===== src/rtl/fifo_wr_arb.sv =====
// Round-robin burst arbiter feeding one FIFO write port; one cycle of arbitration latency.
// FULL stalls beats while holding the grant; a requester dropping REQ ends its burst early.
module fifo_wr_arb #(
  parameter int DATA_WIDTH = 8,
  parameter int N_REQ      = 4,
  parameter int BURST_LEN  = 4,
  parameter int ID_W       = $clog2(N_REQ)
) (
  input  logic                        W_CLK,
  input  logic                        W_RST,
  input  logic [N_REQ-1:0]            REQ,
  input  logic [N_REQ*DATA_WIDTH-1:0] REQ_DATA,
  output logic [N_REQ-1:0]            ACK,
  input  logic                        FULL,
  output logic                        W_INC,
  output logic [DATA_WIDTH-1:0]       WR_DATA,
  output logic [ID_W-1:0]             GNT_ID,
  output logic                        BUSY
);

  localparam int              CNT_W     = (BURST_LEN > 1) ? $clog2(BURST_LEN) : 1;
  localparam logic [ID_W:0]   N_REQ_X   = (ID_W+1)'(N_REQ);
  localparam logic [ID_W-1:0] LAST_ID   = ID_W'(N_REQ - 1);
  localparam logic [CNT_W-1:0] LAST_BEAT = CNT_W'(BURST_LEN - 1);

  typedef enum logic {IDLE, GRANT} state_t;

  state_t           state_q, state_d;
  logic [ID_W-1:0]  rr_ptr_q, rr_ptr_d;
  logic [ID_W-1:0]  gnt_id_q, gnt_id_d;
  logic [CNT_W-1:0] beat_cnt_q, beat_cnt_d;
  logic [ID_W-1:0]  sel_id;
  logic [ID_W:0]    scan;
  logic             req_gnt;
  logic             beat;

  // Scan offsets from high to low so the nearest requester above rr_ptr is the last writer.
  always_comb begin : rr_scan
    sel_id = rr_ptr_q;
    scan   = '0;
    for (int k = N_REQ - 1; k >= 0; k--) begin
      scan = {1'b0, rr_ptr_q} + (ID_W+1)'(k);
      if (scan >= N_REQ_X) scan = scan - N_REQ_X;
      if (REQ[scan[ID_W-1:0]]) sel_id = scan[ID_W-1:0];
    end
  end

  assign req_gnt = REQ[gnt_id_q];
  assign beat    = (state_q == GRANT) && req_gnt && !FULL;
  assign GNT_ID  = gnt_id_q;

  always_comb begin : outputs
    ACK           = '0;
    ACK[gnt_id_q] = beat;
    W_INC         = beat;
    BUSY          = (state_q == GRANT);
    WR_DATA       = '0;
    if (state_q == GRANT) WR_DATA = REQ_DATA[int'(gnt_id_q)*DATA_WIDTH +: DATA_WIDTH];
  end

  always_comb begin : next_state
    state_d    = state_q;
    rr_ptr_d   = rr_ptr_q;
    gnt_id_d   = gnt_id_q;
    beat_cnt_d = beat_cnt_q;
    case (state_q)
      IDLE: begin
        if (|REQ) begin
          gnt_id_d   = sel_id;
          beat_cnt_d = '0;
          state_d    = GRANT;
        end
      end
      GRANT: begin
        if (beat) beat_cnt_d = beat_cnt_q + 1'b1;
        // A withdrawal only counts once FULL is clear; a stalled grant is never released.
        if ((beat && beat_cnt_q == LAST_BEAT) || (!req_gnt && !FULL)) begin
          state_d  = IDLE;
          rr_ptr_d = (gnt_id_q == LAST_ID) ? '0 : gnt_id_q + 1'b1;
        end
      end
      default: state_d = IDLE;
    endcase
  end

  always_ff @(posedge W_CLK or negedge W_RST) begin
    if (!W_RST) begin
      state_q    <= IDLE;
      rr_ptr_q   <= '0;
      gnt_id_q   <= '0;
      beat_cnt_q <= '0;
    end else begin
      state_q    <= state_d;
      rr_ptr_q   <= rr_ptr_d;
      gnt_id_q   <= gnt_id_d;
      beat_cnt_q <= beat_cnt_d;
    end
  end

endmodule


===== config.mk =====
export PLATFORM = ihp-sg13g2
export DESIGN_NAME = fifo_wr_arb
export DESIGN_NICKNAME = d
export VERILOG_FILES = /design/src/rtl/fifo_wr_arb.sv
export SDC_FILE = /design/constraint.sdc
export NUM_CORES = 1
export LEC_CHECK = 0
export BUFFER_PORTS_ARGS = -buffer_cell sg13g2_buf_1
export CORE_MARGIN = 30
export CORE_UTILIZATION = 24
export CTS_BUF_LIST = sg13g2_buf_8 sg13g2_buf_16
export DETAILED_ROUTE_END_ITERATION = 10
export SLEW_MARGIN = 20
export SYNTH_ARGS = -nofsm -noshare
export SYNTH_HDL_FRONTEND = slang
export SYNTH_SLANG_ARGS = --single-unit

===== constraint.sdc =====
create_clock -name W_CLK -period 1.2 [get_ports W_CLK]
set_clock_uncertainty 0.15 [all_clocks]
set_input_delay 0.12 -clock W_CLK [delete_from_list [all_inputs] [get_ports W_CLK]]
set_output_delay 0.12 -clock W_CLK [all_outputs]
set_load 0.05 [all_outputs]

# After elaboration in Yosys (flattened, before gate mapping)
# Cells that the tools add are included.
# word_totals
reg_bits	7
word_cells	70
input_bits	39
# classes
eq_ne	4
bitwise	2
shifts	1
n_addsub	9
n_lt_le_gt_ge	10
n_mux	28
reduce_logical	12
# ops
op	count
32-bit by 6-bit indexed part select with 8-bit output	1
2-bit 2-to-1 mux	11
2-bit by 3-bit less-than comparator with 1-bit output (second input constant)	5
1-bit binary-select mux with 2-bit select	5
3-bit >= comparator (second input constant)	3
1-bit 2-to-1 mux	8
8-bit 2-to-1 mux	1
2-bit by 1-bit subtractor with 2-bit output (second input constant)	4
2-bit by 2-bit adder with 3-bit output (second input constant)	2
2-bit AND reduction	3
1-bit logical AND	5
2-bit by 1-bit adder with 2-bit output (second input constant)	2
4-bit AND	1
2-bit equality test (second input constant)	2
2-bit one-hot mux with 2 select lines	1
4-bit OR reduction	1
2-bit by 1-bit adder with 3-bit output (second input constant)	1
2-bit by 3-bit >= comparator with 1-bit output (second input constant)	1
1-bit demux with 2-bit select	1
2-bit by 1-bit >= comparator with 1-bit output (second input constant)	1
1-bit logical NOT	2
2-bit by 1-bit inequality test with 1-bit output (second input constant)	1
2-bit inequality test (second input constant)	1
1-bit one-hot mux with 2 select lines	1
other kinds (2)	2

# Logic depth before layout (Yosys ltp)
# Gate-level depths: netlist of run 1.
# logic_depth
word_depth	9
depth_mapped	5

# Worst setup path after synthesis of run 1
# OpenSTA, ideal clock, no wires.
# synth_timing
kind	flip-flop to output port
start	register gnt_id_q[0], in the netlist GNT_ID[0]
end	output port WR_DATA[0]
required_ps	930
t_arrival_ps	1064
path_stages_with_launch	5
path_slack_ps	-134
n_path_buf	2
path_cell_list	dfrbpq_1 buf_2 buf_4 mux4_1 and2_1
# synth_via
elab_chain_cells	2
# synth_rtl
item	line_no	rtl
start: declaration	30	logic [ID_W-1:0] gnt_id_q, gnt_id_d;
start signal: assignment	95	gnt_id_q <= gnt_id_d;
32-bit by 6-bit indexed part select with 8-bit output	58	if (state_q == GRANT) WR_DATA = REQ_DATA[int'(gnt_id_q)*DATA_WIDTH +: DATA_WIDTH];
8-bit 2-to-1 mux	58	
end: declaration	16	output logic [DATA_WIDTH-1:0] WR_DATA,
# Every way passes these cells.

# Worst setup path in the final report of run 1
# layout_timing
start	register gnt_id_q[0], in the netlist GNT_ID[0]
end	output port WR_DATA[2]
# Same word-level chain as after synthesis.

==> results of run 1 <==
-- layer usage --
layer / part of all wire [%] / track usage [%] / up-vias
Metal1: - / - / 406
Metal2: 68 / 9.969 / 302
Metal3: 31 / 4.218 / 12
Metal4: 0.78 / 0 / 0
Metal5: 0 / 0 / -
-- worst max-delay path by stage --
stage                                from    endpoint  depth (start not counted)
detailed placement  GNT_ID[0]$_DFFE_PN0P_  WR_DATA[0]                          4
floorplan           GNT_ID[0]$_DFFE_PN0P_  WR_DATA[0]                          4
global route        GNT_ID[0]$_DFFE_PN0P_  WR_DATA[0]                          4
CTS                 GNT_ID[0]$_DFFE_PN0P_  WR_DATA[5]                          4
global placement    GNT_ID[0]$_DFFE_PN0P_  WR_DATA[6]                          4
finish              GNT_ID[0]$_DFFE_PN0P_  WR_DATA[2]                          4
-- registers in the layout, summed over array words and instances (netlist names) --
name        cells
BUSY            1
beat_cnt_q      2
GNT_ID          2
rr_ptr_q        2
-- worst register-to-register path: stages (launching register included) --
cell and delay [ns]:
dfrbpq_2 0.24, buf_1 0.10, mux4_1 0.18, o21ai_1 0.10, nand2_2 0.10, mux2_1 0.14
-- Yosys cell counts --
master    instances  area, um^2
inv_1             8       43.55
nand2b_1          1       9.072
a21o_1            2       25.40
and2_1            8       72.58
mux4_1            9       342.9
buf_4             1       14.52
nand2_2           1       10.89
buf_2             1       9.072
buf_1             2       14.52
nor2_1            2       14.52
xor2_1            1       14.52
nor4_1            1       10.89
nand2_1           1       7.258
nor2b_1           1       9.072
a221oi_1          1       14.52
or2_1             1       9.072
buf_8             1       23.59
and4_1            4       58.06
nor2b_2           1       12.70
a21oi_1           4       36.29
nor3_1            1       9.072
o21ai_1           4       36.29
a22oi_1           3       32.55
mux2_1            3       54.43
nand3_1           2       18.14
dfrbpq_1          7       342.9
-- repair_timing --
action | 4_1_cts | 5_1_grt
setup buffers | 0 | 2
setup endpoints to repair | 7 | 9
resized for setup | 4 | 3
pin swaps | 1 | 1
-- layout by cell type, fill, tap and decap left out, types with 2 or more instances in the layout --
cell type / count
buf_1: 49
buf_8: 15
mux4_1: 9
inv_1: 9
dfrbpq_1: 5
and2_2: 4
and4_1: 4
and2_1: 4
o21ai_1: 4
a21oi_1: 4
a22oi_1: 3
mux2_1: 3
buf_2: 3
dfrbpq_2: 2
nand2_2: 2
nor2_1: 2
a21o_1: 2
nand3_1: 2
-- kinds of logic (layout without fill, tap and decap cells) --
kind of cell | Yosys count | count (layout) | share of synthesized area [%]
muxes | 12 | 12 | 31.88
and+or+nand+nor | 24 | 24 | 19.36
AOI/OAI and AO/OA | 14 | 14 | 11.64
xor gates and xnor gates | 1 | 1 | 1.165
buffers and inverters | 13 | 77 | 8.443
DFF | 7 | 7 | 27.51
-- final cells by class --
cell class,count,share of cell area (%)
clock buffers,3,3.618
clock inverters,1,0.2783
inverters,8,2.226
multi-input cells,51,41.37
flip-flops and latches,7,17.72
repair buffers,65,34.79
-- through the flow --
stage	util, %	setup TNS [ns]	hold WS, ns	setup slack [ns]	instance area [um^2]
6_report	38.08	0	0.1332	0.04143	1956
4_1_cts	37.65	0	0.1290	0.001657	1934
2_1_floorplan	-	-0.02532	0.06701	-0.02532	1263
3_5_place_dp	35.75	0	0.1426	0.04531	1836
5_1_grt	38.08	0	0.1635	0.003905	1956
3_3_place_gp	35.75	0	0.1315	0.07387	1836
-- power breakdown --
group	switching (uW)	total, uW	internal, uW
registers	84.5	559	474
logic	812	1660	851
clock network	66.2	252	186
==> results.txt, run 1 <==
----------------------------------------------------
[Route]
  TritonRoute pass-1 iters ... 4
  Amount of wire on Metal3 after detailed routing ... 1344 um
  Wire length on Metal2 ... 2990 um
  Routed wire per std cell ... 32.36 um
  Count of vias placed by the detailed router ... 720
  Avg Vias per Cell ... 5.333
  Number of violations reported at the end of detailed-routing iteration 0 ... 30
  DRC Markers ... 0
  Post-DRT Antenna Nets ... 0
  Final wirelength ... 4369 um
  Wire length on Metal4 ... 34 um

[Final layout]
  Multi-input combinational cell area ... 809.2 um^2
  Layout Cells excl Fill ... 135
  Number of fill cells ... 334
  Footprint of the flip-flops and latches ... 346.6 um^2
  Fraction of layout cells with a size suffix above 1 ... 20.74%
  Area grow syn2layout ... 56.91%
  Number of nets in the final layout ... 175
  Diode count ... 0

[Run]
  Count of max-cap constraint violations ... 0

[Floorplan]
  Core Rows ... 19
  Starting density of the core ... 24.27%
  Die height ... 132.1 um
  Die Outline Area ... 17440 um^2
  Core outline area ... 5137 um^2
  Boundary pin count ... 55
  Number of tap cells added at floorplan ... 0
  Die span in x ... 132.1 um

[Synth]
  Synth Net Count ... 110
  Sequential fraction of the synthesis area ... 27.51%
  Avg Synthesized Cell Area ... 17.56 um^2
  Yosys reg bits ... 7
  Cell area after synthesis ... 1246 um^2
  Synth warnings ... 1
  Count of different cell masters after synthesis ... 26
  Post-synthesis instance total ... 71

[Timing]
  Worst slew margin relative to its limit ... 90.57%
  Setup repair after global routing missed its margin ... false
  Max-fanout violation count ... 0
  Transition time at the pin with the least slew margin ... 0.2364 ns
  Achievable Freq ... 0.8631 GHz
  Post-route clock period utilization ... 96.55%
  Number of failing hold endpoints at the final stage ... 0
  Post-route minimum period ... 1.159 ns
  Final max-slew violation count ... 0
  Final setup vio count ... 0

[Clock tree]
  H-tree Lvls ... 1
  Number of buffers inserted for hold repair after clock tree synthesis ... 0
  Clock buffers created by TritonCTS ... 3
  TritonCTS clock tree ... built
  Maximum buffer depth of the clock tree ... 2
  Number of clock sinks ... 7
  CTS clk-pin slew, worst paths ... 0.02 ns
  Clock Tree Root ... buf_8
  Insertion delay to the later sink of the worst-skew pair ... 0.12 ns

[Status]
  Outcome ... complete, no violations

[Global route]
  Overflow left after global routing ... 0
  Maximum number of pins on one net before global-route repair ... 9
  Global routing usage summed across all routing layers ... 3.373%
  First-pass GRT wire length ... 6249 um
  Number of global-route vias before repair ... 786
  Number of antenna violations at the first check in global routing ... 0

[Place]
  Placed cells ... 129
  Post-detail-place hpwl ... 3954 um
  Global placement routability congestion ... 0.4896
  Port Buffer Count ... 54

[Critical path]
  Cell with the largest stage delay on the worst path ... dfrbpq_2
  Category of cells accounting for the largest share of critical-path delay ... flip-flops
  Data arrival, critical path ... 0.89 ns
  CP Capture Type ... output port
  Buffer and inverter count on the worst path ... 2
  Endpoint of the worst register-to-register path ... rr_ptr_q[1]$_DFFE_PN0P_
  Maximum fanout along the worst path ... 7
  Startpoint class of the critical path ... register
  Worst-case register-to-register setup slack ... 0.08 ns
  Critical path start-end classification ... reg -> out
  Worst R2R Start ... GNT_ID[0]$_DFFE_PN0P_
  Depth of the worst register-to-register path ... 5
  CP peak stage delay ... 0.24 ns
  Most common cell type on the critical path ... buf_8
  Endpoint required time on the critical path ... 0.93 ns
  Crit-path cells ... buf_8, mux4_1, and2_2, buf_8

[Power and ir drop]
  PwrDens ... 1264 nW/um^2
  Standby leakage power ... 0.2140 uW
  Worst VDD drop ... 0.005463 V
  Final Power ... 2473 uW

[Min path]
  Worst hold endpoint ... beat_cnt_q[1]$_DFFE_PN0P_
  Number of cells traversed by the worst hold path ... 4
  Worst hold path startpoint ... FULL
  Path type of the worst min-delay path ... in -> reg

----------------------------------------------------
Note: power is estimated with default switching activity, not from simulation.
==> inputs of run 2 (changes only) <==
CTS_BUF_LIST = sg13g2_buf_16   (was sg13g2_buf_8 sg13g2_buf_16)
GPL_TIMING_DRIVEN = 0   (was not set)
SKIP_CTS_REPAIR_TIMING = 1   (was not set)
==> results.txt, run 2 (synthesized netlist as in run 1, its figures left out) <==
----------------------------------------------------
[Status]
  Outcome ... complete, no violations

[Power and ir drop]
  Standby leakage power ... 0.2100 uW (-1.9%)
  Worst VDD drop ... 0.01048 V (+92%)
  Final Power ... 2706 uW (+9.4%)
  PwrDens ... 1336 nW/um^2 (+5.7%)

[Clock tree]
  Maximum buffer depth of the clock tree ... 2 (unchanged)
  Number of clock sinks ... 7 (unchanged)
  TritonCTS clock tree ... built
  Clock buffers created by TritonCTS ... 3 (unchanged)
  Clock Tree Root ... buf_16
  Insertion delay to the later sink of the worst-skew pair ... 0.12 ns (about the same)
  CTS clk-pin slew, worst paths ... 0.02 ns (about the same)
  H-tree Lvls ... 1 (unchanged)

[Route]
  DRC Markers ... 0 (unchanged)
  Final wirelength ... 4377 um (+0.18%)
  Avg Vias per Cell ... 5.562 (+4.3%)
  Number of violations reported at the end of detailed-routing iteration 0 ... 29 (-3.3%)
  Count of vias placed by the detailed router ... 762 (+5.8%)
  TritonRoute pass-1 iters ... 4 (unchanged)
  Post-DRT Antenna Nets ... 0 (unchanged)
  Routed wire per std cell ... 31.95 um (-1.3%)

[Place]
  Global placement routability congestion ... 0.4885 (-0.22%)
  Port Buffer Count ... 54 (unchanged)
  Post-detail-place hpwl ... 3797 um (-4.0%)

[Timing]
  Post-route minimum period ... 1.182 ns (+0.02310 ns)
  Achievable Freq ... 0.8463 GHz (-2.0%)
  Final setup TNS ... 0 ns (unchanged)
  Post-route clock period utilization ... 98.47% (+1.9 points)
  Max-fanout violation count ... 0 (unchanged)
  Final max-slew violation count ... 0 (unchanged)
  Number of failing hold endpoints at the final stage ... 0 (unchanged)
  Worst slew margin relative to its limit ... 90.72% (+0.15 points)
  Final setup vio count ... 0 (unchanged)
  Transition time at the pin with the least slew margin ... 0.2327 ns (-0.003678 ns)

[Critical path]
  Endpoint of the worst register-to-register path ... rr_ptr_q[1]$_DFFE_PN0P_
  CP peak stage delay ... 0.22 ns (-0.02 ns)
  Depth of the worst register-to-register path ... 5 (unchanged)
  Startpoint class of the critical path ... register
  Destination of the critical timing path ... WR_DATA[5]
  Cell with the largest stage delay on the worst path ... mux4_1
  Category of cells accounting for the largest share of critical-path delay ... buffers and inverters
  Maximum fanout along the worst path ... 8 (+1)
  Most common cell type on the critical path ... buf_4
  CP Capture Type ... output port
  Worst-case register-to-register setup slack ... 0.06 ns (-0.02 ns)
  Worst R2R Start ... GNT_ID[1]$_DFFE_PN0P_
  Critical Path Stages ... 5 (+1)
  Critical path start-end classification ... reg -> out
  Setup crit start ... GNT_ID[0]$_DFFE_PN0P_
  Endpoint required time on the critical path ... 0.93 ns (about the same)
  Buffer and inverter count on the worst path ... 3 (+1)
  Data arrival, critical path ... 0.91 ns (+0.02 ns)
  Crit-path cells ... buf_4, buf_16, mux4_1, and2_2, buf_4

[Min path]
  Path type of the worst min-delay path ... in -> reg

[Final layout]
  Most common cell after layout, fill and taps aside ... buf_1
  Number of nets in the final layout ... 177 (+1.1%)
  Diode count ... 0 (unchanged)
  Core utilization of the finished layout ... 39.42% (+1.3 points)
  Leading cell types in the layout, fill and taps excluded ... buf_1 (49), mux4_1 (9), inv_1 (9), buf_8 (7)
  Area grow syn2layout ... 62.45%
  Fraction of layout cells with a size suffix above 1 ... 21.90% (+1.2 points)

[Global route]
  Global routing usage summed across all routing layers ... 3.196% (-0.18 points)
  Maximum number of pins on one net before global-route repair ... 9 (unchanged)
  Number of antenna violations at the first check in global routing ... 0 (unchanged)
  Overflow left after global routing ... 0 (unchanged)
  First-pass GRT wire length ... 5846 um (-6.4%)
  Number of global-route vias before repair ... 752 (-4.3%)

[Floorplan]
  Core Rows ... 19 (unchanged)
  Core outline area ... 5137 um^2 (unchanged)
  Starting density of the core ... 24.27% (unchanged)
  Number of tap cells added at floorplan ... 0 (unchanged)
  Die span in x ... 132.1 um (unchanged)
  Die height ... 132.1 um (unchanged)
  Boundary pin count ... 55 (unchanged)
  Die Outline Area ... 17440 um^2 (unchanged)

[Run]
  Count of max-cap constraint violations ... 0 (unchanged)

----------------------------------------------------
[run 2: stage by stage]
stage / hold slack (ns) / worst slack (ns) / cell area [um^2] / std cells
2_1_floorplan: 0.06701 / -0.02532 / 1263 / 71
4_1_cts: 0.1319 / -0.4267 / 1818 / 132
3_3_place_gp: 0.1315 / -0.03067 / 1655 / 125
6_report: 0.1367 / 0.01833 / 2025 / 137
3_5_place_dp: 0.1388 / -0.3006 / 1677 / 128
5_1_grt: 0.1634 / -0.006337 / 2025 / 137
[run 2: worst reg2reg max path: cells and delay by family (launching register included)]
family | cells | stage delay (ns)
compound gates | 1 | 0.10
buf+inv | 1 | 0.08
flops | 1 | 0.19
mux | 2 | 0.41
simple gates | 1 | 0.10
[run 2: cell type report]
| type | instances | area [um^2] |
|---|---|---|
| clock inverters | 1 | 5.443 |
| multi-input cells | 51 | 809.2 |
| plain buffers | 4 | 54.43 |
| inverters | 8 | 43.55 |
| flip-flops and latches | 7 | 346.6 |
| repair buffers | 63 | 629.6 |
| clock buffers | 3 | 136.1 |
| fillers | 331 | 3112 |
[run 2: how the worst min path moves through the flow]
stage | endpoint | depth (start not counted) | from
after global placement | beat_cnt_q[0]$_DFFE_PN0P_ | 1 | beat_cnt_q[0]$_DFFE_PN0P_
final | beat_cnt_q[1]$_DFFE_PN0P_ | 4 | FULL
after global routing | beat_cnt_q[1]$_DFFE_PN0P_ | 4 | FULL
after CTS | beat_cnt_q[1]$_DFFE_PN0P_ | 4 | FULL
after detailed placement | beat_cnt_q[0]$_DFFE_PN0P_ | 1 | beat_cnt_q[0]$_DFFE_PN0P_
after floorplan | BUSY$_DFF_PN0_ | 0 | W_RST
[run 2: routing by layer]
layer   part of all wire (%)  wire length [um]  track usage (%)  vias up
Metal1                     -                 -                -      412
Metal5                     0                 0                0        -
Metal3                    30              1318            4.097       11
Metal4                   1.2                51                0        0
Metal2                    69              3007            9.314      339
[run 2: power by group]
group	internal, uW	total, uW	switching (uW)
registers	474	537	62.8
clock network	365	456	91.0
logic	869	1710	843
total	1710	2710	997
==> inputs of run 3 (changes only) <==
GPL_TIMING_DRIVEN = not set   (was 0)
==> results.txt, run 3 (synthesized netlist as in run 1, its figures left out) <==
----------------------------------------------------
[Place]
  Global placement routability congestion ... 0.4896 (+0.23%)
  Pre-CTS setup slack ... 0.04531 ns (+0.3459 ns)
  Port Buffer Count ... 54 (unchanged)
  Post-detail-place hpwl ... 3954 um (+4.1%)

[Timing]
  Achievable Freq ... 0.8628 GHz (+2.0%)
  Final max-slew violation count ... 0 (unchanged)
  Number of failing hold endpoints at the final stage ... 0 (unchanged)
  Final worst hold slack ... 0.1455 ns (+0.008817 ns)
  Transition time at the pin with the least slew margin ... 0.2356 ns (+0.002954 ns)
  Max-fanout violation count ... 0 (unchanged)
  Post-route minimum period ... 1.159 ns (-0.02265 ns)
  Post-route clock period utilization ... 96.58% (-1.9 points)
  Fin worst setup slack ... 0.04098 ns (+0.02265 ns)
  Final setup vio count ... 0 (unchanged)
  Setup repair after global routing missed its margin ... false
  Worst slew margin relative to its limit ... 90.60% (-0.12 points)

[Global route]
  Global routing usage summed across all routing layers ... 3.373% (+0.18 points)
  First-pass GRT wire length ... 6256 um (+7.0%)
  Number of global-route vias before repair ... 785 (+4.4%)
  Maximum number of pins on one net before global-route repair ... 9 (unchanged)
  Number of antenna violations at the first check in global routing ... 0 (unchanged)
  Overflow left after global routing ... 0 (unchanged)

[Route]
  Routed wire per std cell ... 32.42 um (+1.5%)
  Number of violations reported at the end of detailed-routing iteration 0 ... 44 (+52%)
  DRC Markers ... 0 (unchanged)
  Wire length on Metal2 ... 2999 um (-0.27%)
  Final wirelength ... 4377 um (unchanged)
  Highest metal layer used by the detailed router ... Metal4
  Post-DRT Antenna Nets ... 0 (unchanged)
  Avg Vias per Cell ... 5.363 (-3.6%)
  Amount of wire on Metal3 after detailed routing ... 1343 um (+1.9%)
  Wire length on Metal4 ... 34 um (-33%)
  TritonRoute pass-1 iters ... 4 (unchanged)
  Count of vias placed by the detailed router ... 724 (-5.0%)

[Power and ir drop]
  PwrDens ... 1325 nW/um^2 (-0.81%)
  Standby leakage power ... 0.2128 uW (+1.3%)
  Worst VDD drop ... 0.005288 V (-50%)

[Floorplan]
  Starting density of the core ... 24.27% (unchanged)
  Number of tap cells added at floorplan ... 0 (unchanged)
  Die height ... 132.1 um (unchanged)
  Boundary pin count ... 55 (unchanged)
  Core outline area ... 5137 um^2 (unchanged)
  Die Outline Area ... 17440 um^2 (unchanged)
  Die span in x ... 132.1 um (unchanged)
  Core Rows ... 19 (unchanged)

[Min path]
  Path type of the worst min-delay path ... in -> reg
  Worst hold path startpoint ... FULL
  Number of cells traversed by the worst hold path ... 4 (unchanged)

[Clock tree]
  CTS clk-pin slew, worst paths ... 0.02 ns (about the same)
  Maximum buffer depth of the clock tree ... 2 (unchanged)
  Number of clock sinks ... 7 (unchanged)
  H-tree Lvls ... 1 (unchanged)
  Clock buffers created by TritonCTS ... 3 (unchanged)
  Insertion delay to the later sink of the worst-skew pair ... 0.12 ns (about the same)
  Clock Tree Root ... buf_16
  TritonCTS clock tree ... built

[Final layout]
  Area grow syn2layout ... 62.01%
  Most common cell after layout, fill and taps aside ... buf_1
  Diode count ... 0 (unchanged)
  Number of fill cells ... 327 (-1.2%)
  Leading cell types in the layout, fill and taps excluded ... buf_1 (50), buf_8 (12), mux4_1 (9), inv_1 (9), dfrbpq_1 (5)
  Number of nets in the final layout ... 175 (-1.1%)
  Fraction of layout cells with a size suffix above 1 ... 20.00% (-1.9 points)

[Critical path]
  Startpoint class of the critical path ... register
  Maximum fanout along the worst path ... 7 (-1)
  Worst-case register-to-register setup slack ... 0.07 ns (about the same)
  Critical path start-end classification ... reg -> out
  Depth of the worst register-to-register path ... 5 (unchanged)
  CP peak stage delay ... 0.24 ns (+0.02 ns)
  Endpoint required time on the critical path ... 0.93 ns (about the same)
  Crit-path cells ... buf_8, mux4_1, and2_1, buf_8
  Cell with the largest stage delay on the worst path ... dfrbpq_2
  Most common cell type on the critical path ... buf_8
  Setup crit start ... GNT_ID[0]$_DFFE_PN0P_
  Data arrival, critical path ... 0.89 ns (-0.02 ns)
  CP Capture Type ... output port
  Worst R2R Start ... GNT_ID[0]$_DFFE_PN0P_

[Run]
  Count of max-cap constraint violations ... 0 (unchanged)

[Status]
  Outcome ... complete, no violations

----------------------------------------------------
## run 3: path summary, 6_finish.rpt
path | endpoint
worst min register to register | beat_cnt_q[0]$_DFFE_PN0P_
worst max-delay path | WR_DATA[0]
worst min-delay path | beat_cnt_q[1]$_DFFE_PN0P_
min in group asynchronous | rr_ptr_q[0]$_DFFE_PN0P_
max in group asynchronous | beat_cnt_q[0]$_DFFE_PN0P_
worst max register to register | rr_ptr_q[1]$_DFFE_PN0P_
## run 3: per-stage QoR
step | utilization, % | cell area (um^2) | cells | total power (uW) | TNS (ns)
after floorplan | - | 1263 | 71 | 1660 | -0.02532
after global placement | 35.75 | 1836 | 129 | 2150 | 0
after detailed placement | 35.75 | 1836 | 129 | 2188 | 0
after CTS | 38.50 | 1978 | 133 | 2650 | -0.4475
after global routing | 39.31 | 2019 | 135 | 2792 | 0
final | 39.31 | 2019 | 135 | 2676 | 0
## run 3: routing by layer
metal	global-route usage [%]	vias to the layer above
Metal4	0	0
Metal2	10.15	307
Metal5	0	-
Metal3	4.077	10
Metal1	-	407
## run 3: worst max-delay path, delay by kind of cell, from the launching register on
| family | cells | cell delay [ns] |
|---|---|---|
| buffers and inverters | 2 | 0.21 |
| DFF | 1 | 0.24 |
| muxes | 1 | 0.22 |
| and+or+nand+nor | 1 | 0.10 |
## run 3: power breakdown
| group | internal, uW | switching, uW |
|---|---|---|
| clock | 365 | 90.4 |
| combinational | 848 | 813 |
| sequential | 474 | 85.3 |
## run 3: final cells by class
class	count	area (um^2)	area share [%]
Inverter	8	43.55	2.156
Sequential cell	7	346.6	17.16
Multi-Input combinational cell	51	809.2	40.07
Clock inverter	1	5.443	0.2695
Timing Repair Buffer	65	678.6	33.60
Clock buffer	3	136.1	6.739
